==> config.mk <==
export PLATFORM = asap7
export DESIGN_NAME = imem_fetch_ctrl
export DESIGN_NICKNAME = d
export VERILOG_FILES = /design/src/rtl/imem_fetch_pkg.sv /design/src/rtl/fetch_skid_buf.sv /design/src/rtl/imem_fetch_ctrl.sv
export SDC_FILE = /design/constraint.sdc
export NUM_CORES = 1
export LEC_CHECK = 0
export ABC_AREA = 1
export BUFFER_PORTS_ARGS = -buffer_cell BUFx2_ASAP7_75t_R
export CAP_MARGIN = 20
export CORE_MARGIN = 1
export CORE_UTILIZATION = 58
export CORNER = WC
export DETAILED_ROUTE_END_ITERATION = 6
export PLACE_DENSITY = 0.83
export RECOVER_POWER = 50
export SETUP_SLACK_MARGIN = 40.0
export SYNTH_ARGS = -nofsm -noshare
export SYNTH_HDL_FRONTEND = slang
export SYNTH_SLANG_ARGS = --single-unit
export TNS_END_PERCENT = 1
==> constraint.sdc <==
# times in ps, capacitances in fF
create_clock -name clk -period 830 [get_ports clk]
set_input_delay 41.5 -clock clk [delete_from_list [all_inputs] [get_ports clk]]
set_output_delay 41.5 -clock clk [all_outputs]
set_load 5 [all_outputs]
==> src/rtl/imem_fetch_pkg.sv <==
// Shared types and constants for the instruction fetch sequencer.
// Used by imem_fetch_ctrl and fetch_skid_buf.
package imem_fetch_pkg;

    typedef enum logic [1:0] {
        INIT,
        RUN,
        HALT,
        FAULT
    } fetch_state_t;

    localparam logic [31:0] PC_STEP    = 32'd4;
    localparam logic [31:0] INSTR_HALT = 32'h0;

    typedef struct packed {
        logic [31:0] pc;
        logic [31:0] instr;
    } fetch_entry_t;

endpackage

==> src/rtl/fetch_skid_buf.sv <==
// Two-entry FIFO holding fetched {pc, instr} pairs for decode.
// Flush has priority over push and pop.
module fetch_skid_buf
    import imem_fetch_pkg::*;
(
    input  logic         clk,
    input  logic         reset,
    input  logic         push,
    input  logic         pop,
    input  logic         flush,
    input  fetch_entry_t din,
    output logic [1:0]   count,
    output fetch_entry_t head
);

    fetch_entry_t mem_q [2];
    logic         rd_q;
    logic         wr;
    logic         do_pop;

    assign do_pop = pop && (count != 2'd0);
    // Tail slot: rd for count 0/2, the other slot for count 1.
    assign wr     = rd_q ^ count[0];
    assign head   = mem_q[rd_q];

    always_ff @(posedge clk) begin
        if (!reset || flush) begin
            count <= 2'd0;
            rd_q  <= 1'b0;
        end else begin
            if (push) begin
                mem_q[wr] <= din;
            end
            if (do_pop) begin
                rd_q <= ~rd_q;
            end
            count <= count + 2'(push) - 2'(do_pop);
        end
    end

endmodule

==> src/rtl/imem_fetch_ctrl.sv <==
// Fetch sequencer: owns the PC, captures words into a 2-entry buffer.
// Optional FETCH_PERF_CNT_EN adds fetch/stall/flush counters.
module imem_fetch_ctrl
    import imem_fetch_pkg::*;
#(
    parameter logic [31:0] RESET_PC  = 32'h0000_0000,
    parameter int unsigned MEM_BYTES = 32
) (
    input  logic        clk,
    input  logic        reset,
    output logic [31:0] imem_addr,
    input  logic [31:0] imem_rdata,
    input  logic        redirect_valid,
    input  logic [31:0] redirect_pc,
    output logic        if_valid,
    input  logic        if_ready,
    output logic [31:0] if_pc,
    output logic [31:0] if_instr,
    output logic        halted,
    output logic        fault
`ifdef FETCH_PERF_CNT_EN
    ,
    output logic [31:0] perf_fetch_cnt,
    output logic [31:0] perf_stall_cnt,
    output logic [15:0] perf_flush_cnt
`endif
);

    fetch_state_t state_q, state_d;
    logic [31:0]  pc_q, pc_d;
    logic [1:0]   count;
    fetch_entry_t head;
    fetch_entry_t din;
    logic         redir;
    logic         pop;
    logic         space;
    logic         fetch;
    logic         bad_pc;
    logic         push;

    assign redir  = redirect_valid && (state_q != INIT);
    assign pop    = if_valid && if_ready;
    assign space  = (count != 2'd2) || pop;
    assign fetch  = (state_q == RUN) && !redir && space;
    // 33-bit sum so a PC near 2^32 cannot wrap past the range check.
    assign bad_pc = (pc_q[1:0] != 2'b00)
                 || (({1'b0, pc_q} + 33'd3) >= 33'(MEM_BYTES));
    assign din    = '{pc: pc_q, instr: imem_rdata};

    always_ff @(posedge clk) begin
        if (!reset) begin
            state_q <= INIT;
            pc_q    <= RESET_PC;
        end else begin
            state_q <= state_d;
            pc_q    <= pc_d;
        end
    end

    always_comb begin
        state_d = state_q;
        pc_d    = pc_q;
        push    = 1'b0;
        if (redir) begin
            state_d = RUN;
            pc_d    = redirect_pc;
        end else if (state_q == INIT) begin
            state_d = RUN;
        end else if (fetch) begin
            if (bad_pc) begin
                state_d = FAULT;
            end else if (imem_rdata == INSTR_HALT) begin
                state_d = HALT;
            end else begin
                push = 1'b1;
                pc_d = pc_q + PC_STEP;
            end
        end
    end

    fetch_skid_buf u_buf (
        .clk   (clk),
        .reset (reset),
        .push  (push),
        .pop   (pop),
        .flush (redir),
        .din   (din),
        .count (count),
        .head  (head)
    );

    assign imem_addr = pc_q;
    assign if_valid  = (count != 2'd0);
    assign if_pc     = head.pc;
    assign if_instr  = head.instr;
    assign halted    = (state_q == HALT);
    assign fault     = (state_q == FAULT);

`ifdef FETCH_PERF_CNT_EN
    always_ff @(posedge clk) begin
        if (!reset) begin
            perf_fetch_cnt <= 32'd0;
            perf_stall_cnt <= 32'd0;
            perf_flush_cnt <= 16'd0;
        end else begin
            if (push && (perf_fetch_cnt != '1)) begin
                perf_fetch_cnt <= perf_fetch_cnt + 32'd1;
            end
            if ((state_q == RUN) && (count == 2'd2) && !pop
                && (perf_stall_cnt != '1)) begin
                perf_stall_cnt <= perf_stall_cnt + 32'd1;
            end
            if (redir && (count != 2'd0) && (perf_flush_cnt != '1)) begin
                perf_flush_cnt <= perf_flush_cnt + 16'd1;
            end
        end
    end
`endif

endmodule

==> qor.yml, run 1 <==
floorplanning:
  row_count: 55
  io_pins: 167
  die_w_um: 17.08
  die_h_um: 17.08
  initial_utilization_pct: 59.14
  core_area_um2: 222.9
  die_area_um2: 291.6
synthesis:
  synthArstFlopShare_pct: 0
  yosysWarnings: 1
  synth_cell_type_count: 28
  synthFlopType: "DFFHQNx1"
  synth_seq_cells: 166
  syn_area_per_cell_um2: 0.1203
  synth_fp_nets: 1164
  ys_seq_area_share_pct: 36.71
  syn_area_um2: 131.8
  postSynthCellCount: 1096
routing:
  drt-total-wl_mm: 2.583
  wl_m2_um: 961
  dr.pass1.iters: 3
  wl_m3_mm: 1.283
  vias_per_cell: 6.341
  m4_length_um: 251
  vias: 9606
  first_iter_violations: 154
  drc: 0
  ant_nets: 0
  wl_per_cell_um: 1.705
placement:
  io_buffers: 166
  gp_congestion: 0.5882
  placed_area_um2: 144.3
  dp.final_hpwl_mm: 1.856
pwr:
  p_leak_nw: 2119
  vdd_drop_max_mv: 1.988
  p_per_area_nw_per_um2: 3282
  p_total_uw: 529.9
cells_and_area:
  syn_to_final_growth_pct: 22.47
  drive_gt1_share_pct: 33.24
  finalInstanceArea_um2: 161.5
  nFillCells: 1068
  diodes: 0
  nets: 1461
  postLayoutCoreUtil_pct: 72.43
sta:
  worst_slew_pin_slew_ps: 319.6
  whs_ps: 2.461
  finClkSkew_ps: 13.55
  fin_crit_sh_pct: 93.03
  rsz0062_at_grt: "false"
  setup-tns-final_ps: 0
  hold_viol: 0
  fmax_mhz: 1295
  fin_crit_ps: 772.2
  setup_viol: 0
  slew_viol_final: 0
  relSlewSlack_pct: 0.1146
worst_setup_path:
  cp_slowest_stage_delay_ps: 124
  crit_type: "register to register"
  critPathCaptureType: "register"
  worstSetupStartpointType: "register"
  cp_data_required_time_ps: 940
  cp_max_fo: 19
  crit_family: "simple AND/OR/NAND/NOR gates"
  crit_path_frequent_cell: "NOR2x1"
  crit_buf_inv: 2
  crit_arrival_ps: 882
  worst-r2r-setup-slack_ps: 58
  cpMaxStageDelayCell: "DFFHQNx1"
  crit_cells: 14
  crit_chain: "NOR2x1 > NAND2x2 > NOR2x1 > NAND2x2 > NOR3x1 > XOR2x2 > NOR2x1 > NAND3x1 > NOR3x2 > AOI21x1 > BUFx5 > NAND2x1 > AOI21x1 > BUFx2"
  reg2regPathDepth: 14
clock_tree:
  root_buffer: "BUFx4"
  cts.sinks: 166
  clk_latency_ps: 130
  clock_path_buffers: 2
  clk_pin_slew_worst_paths_ps: 27
  cts_tree: "done"
  cts-buffers-inserted: 17
  htreeDepth: 4
global_routing:
  grt_pass1_vias: 9215
  grt_pass1_wl_mm: 4.191
  gr-usage-all-layers_pct: 10.99
  grt_max_degree: 49
  gr-total-overflow: 0
outcome:
  status: "complete, no violations"
flow_run:
  maxCapViolations: 0
min_path:
  holdPathStages: 5
  min_path_type: "primary input to register"
-- cell type report --
class                           count  area [um2]  area share [%]
Clock buffer                       23       5.438           3.368
Inverter                          189       8.369           5.183
Sequential cell                   166       48.43           30.00
Timing Repair Buffer              334       24.76           15.33
Clock inverter                      8       1.021          0.6321
Multi-Input combinational cell    685       70.25           43.50
Tap cell                          110       3.208           1.986
-- worst register-to-register path, stage delays in order (launching register included) --
cell and delay [ps]:
DFFHQNx1 124, NOR2x1 59, NAND2x2 33, NOR2x1 51, NAND2x2 48, NOR3x1 33, XOR2x2 63, NOR2x1 20
NAND3x1 35, NOR3x2 41, AOI21x1 74, BUFx5 92, NAND2x1 29, AOI21x1 23, BUFx2 34
-- metal layers --
metal | track usage (%) | vias to the layer above
M2 | 24.40 | 5044
M7 | 0 | -
M4 | 3.534 | 98
M5 | 2.841 | 2
M1 | - | 3979
M6 | 0 | 0
M3 | 22.71 | 483
-- power breakdown --
part / internal (mW) / total [mW] / leakage [nW] / switching [mW]
clock network: 0.115 / 0.189 / 129 / 0.0739
logic: 0.0478 / 0.120 / 1540 / 0.0708
registers: 0.212 / 0.221 / 453 / 0.00829
-- path summary, 6_finish.rpt --
| check | from | end |
|---|---|---|
| hold / removal | redirect_pc[11] | imem_addr[11] |
| setup reg to reg | imem_addr[4] | imem_addr[8] |
| setup / recovery | imem_addr[4] | imem_addr[8] |
| hold reg to reg | u_buf.mem_q[1][40] | u_buf.mem_q[1][40] |
-- kinds of logic (layout without fill, tap and decap cells) --
| logic type | after synthesis | count (layout) | share of synthesized area, % |
|---|---|---|---|
| AO/OA/AOI/OAI | 280 | 280 | 23.18 |
| XOR/XNOR | 15 | 15 | 1.825 |
| flip-flops | 166 | 166 | 36.71 |
| AND/OR/NAND/NOR | 390 | 390 | 28.32 |
| buffers and inverters | 245 | 554 | 9.964 |
-- cell usage in the layout (no fill, tap or decap), drive strengths merged --
cell type	synthesis	layout
XOR2	14	14
OA21	8	8
AO32	1	1
AND4	6	6
NOR2	172	172
NOR3	6	6
AND3	8	8
BUF	56	357
AND5	4	4
NAND3	12	12
OAI21	162	162
AOI21	39	39
OAI22	1	1
INV	189	196
CKINVDC	0	1
AO21	69	69
AND2	47	47
DFFHQN	166	166
XNOR2	1	1
NAND2	135	135
-- through the flow --
stage                     setup slack [ps]  instances
after floorplan                      138.5       1096
after global placement               92.49       1335
after detailed placement             83.30       1335
after CTS                            71.51       1502
after global routing                 29.90       1515
final                                57.85       1515
-- synth_stat cells (2+ instances only) --
cell      count  area share [%]
NOR2x1      157              10
OAI21x1     162              14
OA21x2        8            0.62
NAND2x2      12             1.3
NAND2x1     123             8.2
NOR3x1        5            0.61
BUFx2        45             2.5
BUFx6f        3            0.33
BUFx3         5            0.33
AND4x1        6            0.46
AND3x1        8            0.53
DFFHQNx1    166              37
INVx1       186             6.2
AOI21x1      39             3.5
NOR2x2       15             1.7
AND2x2       47             3.1
AND5x1        4            0.35
NAND3x1      12             1.5
BUFx12f       2            0.40
AO21x1       69             4.6
INVx2         2           0.088
XOR2x2       14             1.7
-- flip-flops by register name, indices dropped and copies added (netlist names), named ones only --
| register | flops |
|---|---|
| u_buf.count | 2 |
| u_buf.rd_q | 1 |
| state_q | 2 |
| u_buf.mem_q | 128 |
| imem_addr | 32 |
-- what timing repair did --
action | in CTS | in global routing
endpoints found under the setup margin | 0 | 26
setup buffers | 0 | 0
hold buffers | 136 | 13
resized for setup | 0 | 2
endpoints found under the hold margin | 101 | 13
Note: power is estimated with default switching activity, not from simulation.
==> inputs of run 2 (changes only) <==
- MAX_ROUTING_LAYER: unset -> M5
==> qor.yml, run 2 (synthesized netlist as in run 1, its figures left out) <==
routing:
  wl_m3_mm: 1.339
  m4_length_um: 237
  ant_nets: 0
  wl_per_cell_um: 1.751
  drc: 0
  vias_per_cell: 6.384
  first_iter_violations: 181
  dr.pass1.iters: 3
  wl_m2_um: 984
  vias: 9685
  drt-total-wl_mm: 2.656
cells_and_area:
  syn_to_final_growth_pct: 22.22
  multiInputGateArea_um2: 70.25
  diodes: 0
  fin_cells: 1517
  layout_commonest_cell: "BUFx2"
  nFillCells: 1056
  regArea_um2: 48.43
  largest_reg_flops: 128
  final_cell_mix: "BUFx2, INVx1, DFFHQNx1, OAI21x1, NOR2x1"
  drive_gt1_share_pct: 33.33
  nets: 1462
  top_register: "u_buf.mem_q"
sta:
  hold_viol: 0
  fmax_mhz: 1291
  relSlewSlack_pct: -3.848
  setup_viol: 0
  setup-tns-final_ps: 0
  worst_slew_pin_slew_ps: 332.3
  whs_ps: 3.267
  slew_viol_final: 49
  rsz0062_at_grt: "false"
  fin_crit_ps: 774.3
  fin_crit_sh_pct: 93.29
  finClkSkew_ps: 12.69
global_routing:
  gr-total-overflow: 0
  grt_pass1_wl_mm: 4.245
  grt_max_degree: 61
  gr-usage-all-layers_pct: 14.59
  grt_pass1_vias: 9268
clock_tree:
  clock_path_buffers: 2
  clk_latency_ps: 130
  htreeDepth: 4
  cts-buffers-inserted: 17
  cts_tree: "done"
  clk_pin_slew_worst_paths_ps: 27
  root_buffer: "BUFx4"
  cts.sinks: 166
worst_setup_path:
  reg2regPathDepth: 15
  critPathCaptureType: "register"
  startpoint: "imem_addr[4]"
  cp_slowest_stage_delay_ps: 122
  crit_type: "register to register"
  cp_max_fo: 35
  worstSetupStartpointType: "register"
  cp_data_required_time_ps: 942
  crit_chain: "NOR2x1 > NAND2x2 > NOR2x1 > NAND2x2 > NOR2x1 > XOR2x2 > NAND2x1 > NOR2x1 > NAND3x1 > NOR3x2 > NAND2x2 > NOR2x2 > NAND2x2 > BUFx4 > OAI21x1"
  crit_arrival_ps: 886
  cpMaxStageDelayCell: "DFFHQNx1"
  r2r_start: "imem_addr[4]"
pwr:
  clockPowerShare_pct: 34.8
  p_per_area_nw_per_um2: 3252
  switchingPower_uw: 154.2
  combinationalPowerShare_pct: 23.0
  p_total_uw: 524.0
  vdd_drop_max_mv: 1.377
  p_leak_nw: 2105
  pwr-share-seq_pct: 42.2
  switching_share_pct: 29.44
  p_int_uw: 367.6
floorplanning:
  row_count: 55
  die_area_um2: 291.6
  die_w_um: 17.08
  initial_utilization_pct: 59.14
  core_area_um2: 222.9
  io_pins: 167
  die_h_um: 17.08
placement:
  gp_congestion: 0.6365
  io_buffers: 166
  dp.final_hpwl_mm: 1.808
  dp.cells: 1331
min_path:
  min_from: "redirect_pc[13]"
  holdPathStages: 5
  min_path_type: "primary input to register"
outcome:
  violations: "slew limit"
  status: "finished, violations left"
flow_run:
  maxCapViolations: 0
## run 2: area by class of cell
class | count | share of cell area [%]
Sequential cell | 166 | 30.06
Inverter | 189 | 5.194
Clock buffer | 24 | 3.194
Tap cell | 110 | 1.991
Clock inverter | 8 | 0.6424
Multi-Input combinational cell | 685 | 43.59
Timing Repair Buffer | 335 | 15.33
## run 2: metrics by stage
stage	area, um2	worst slack, ps	utilization, %
after floorplan	131.8	138.5	-
after global placement	143.9	91.51	64.54
after detailed placement	143.9	81.10	64.54
after CTS	160.0	65.23	71.76
after global routing	161.1	26.93	72.28
final	161.1	55.66	72.28
## run 2: layer usage
| layer | vias up | global-route usage, % | part of all wire [%] |
|---|---|---|---|
| M2 | 5088 | 24.92 | 37 |
| M6 | 0 | - | 0 |
| M4 | 110 | 3.357 | 8.9 |
| M3 | 505 | 23.22 | 50 |
| M1 | 3982 | - | - |
| M7 | - | - | 0 |
| M5 | 0 | 3.109 | 3.5 |
## run 2: path summary, 6_finish.rpt
| check | to | slack (ps) |
|---|---|---|
| max | u_buf.mem_q[1][27] | 56 |
| min | imem_addr[13] | 3 |
| max reg2reg | u_buf.mem_q[1][27] | 56 |
| min reg2reg | u_buf.mem_q[1][51] | 85 |
## run 2: worst max-delay path: cells and delay by family, from the launching register on
kind	cells	cell delay, ps
and+or+nand+nor	12	435
DFF	1	122
buffers and inverters	1	103
xor gates and xnor gates	1	50
AOI/OAI and AO/OA	1	31
## run 2: repair_timing
item,in CTS,in global routing
hold buffers,136,18
endpoints found under the setup margin,0,31
hold endpoints to repair,101,19
setup buffers,0,0
resized for setup,0,1
## run 2: power by group through the flow
stage | clock (mW) | sequential, mW | combinational, mW
2_1_floorplan | 0 | 0.226 | 0.0881
3_3_place_gp | 0 | 0.227 | 0.110
3_5_place_dp | 0 | 0.228 | 0.110
4_1_cts | 0.183 | 0.221 | 0.119
5_1_grt | 0.189 | 0.222 | 0.126
6_report | 0.182 | 0.221 | 0.121
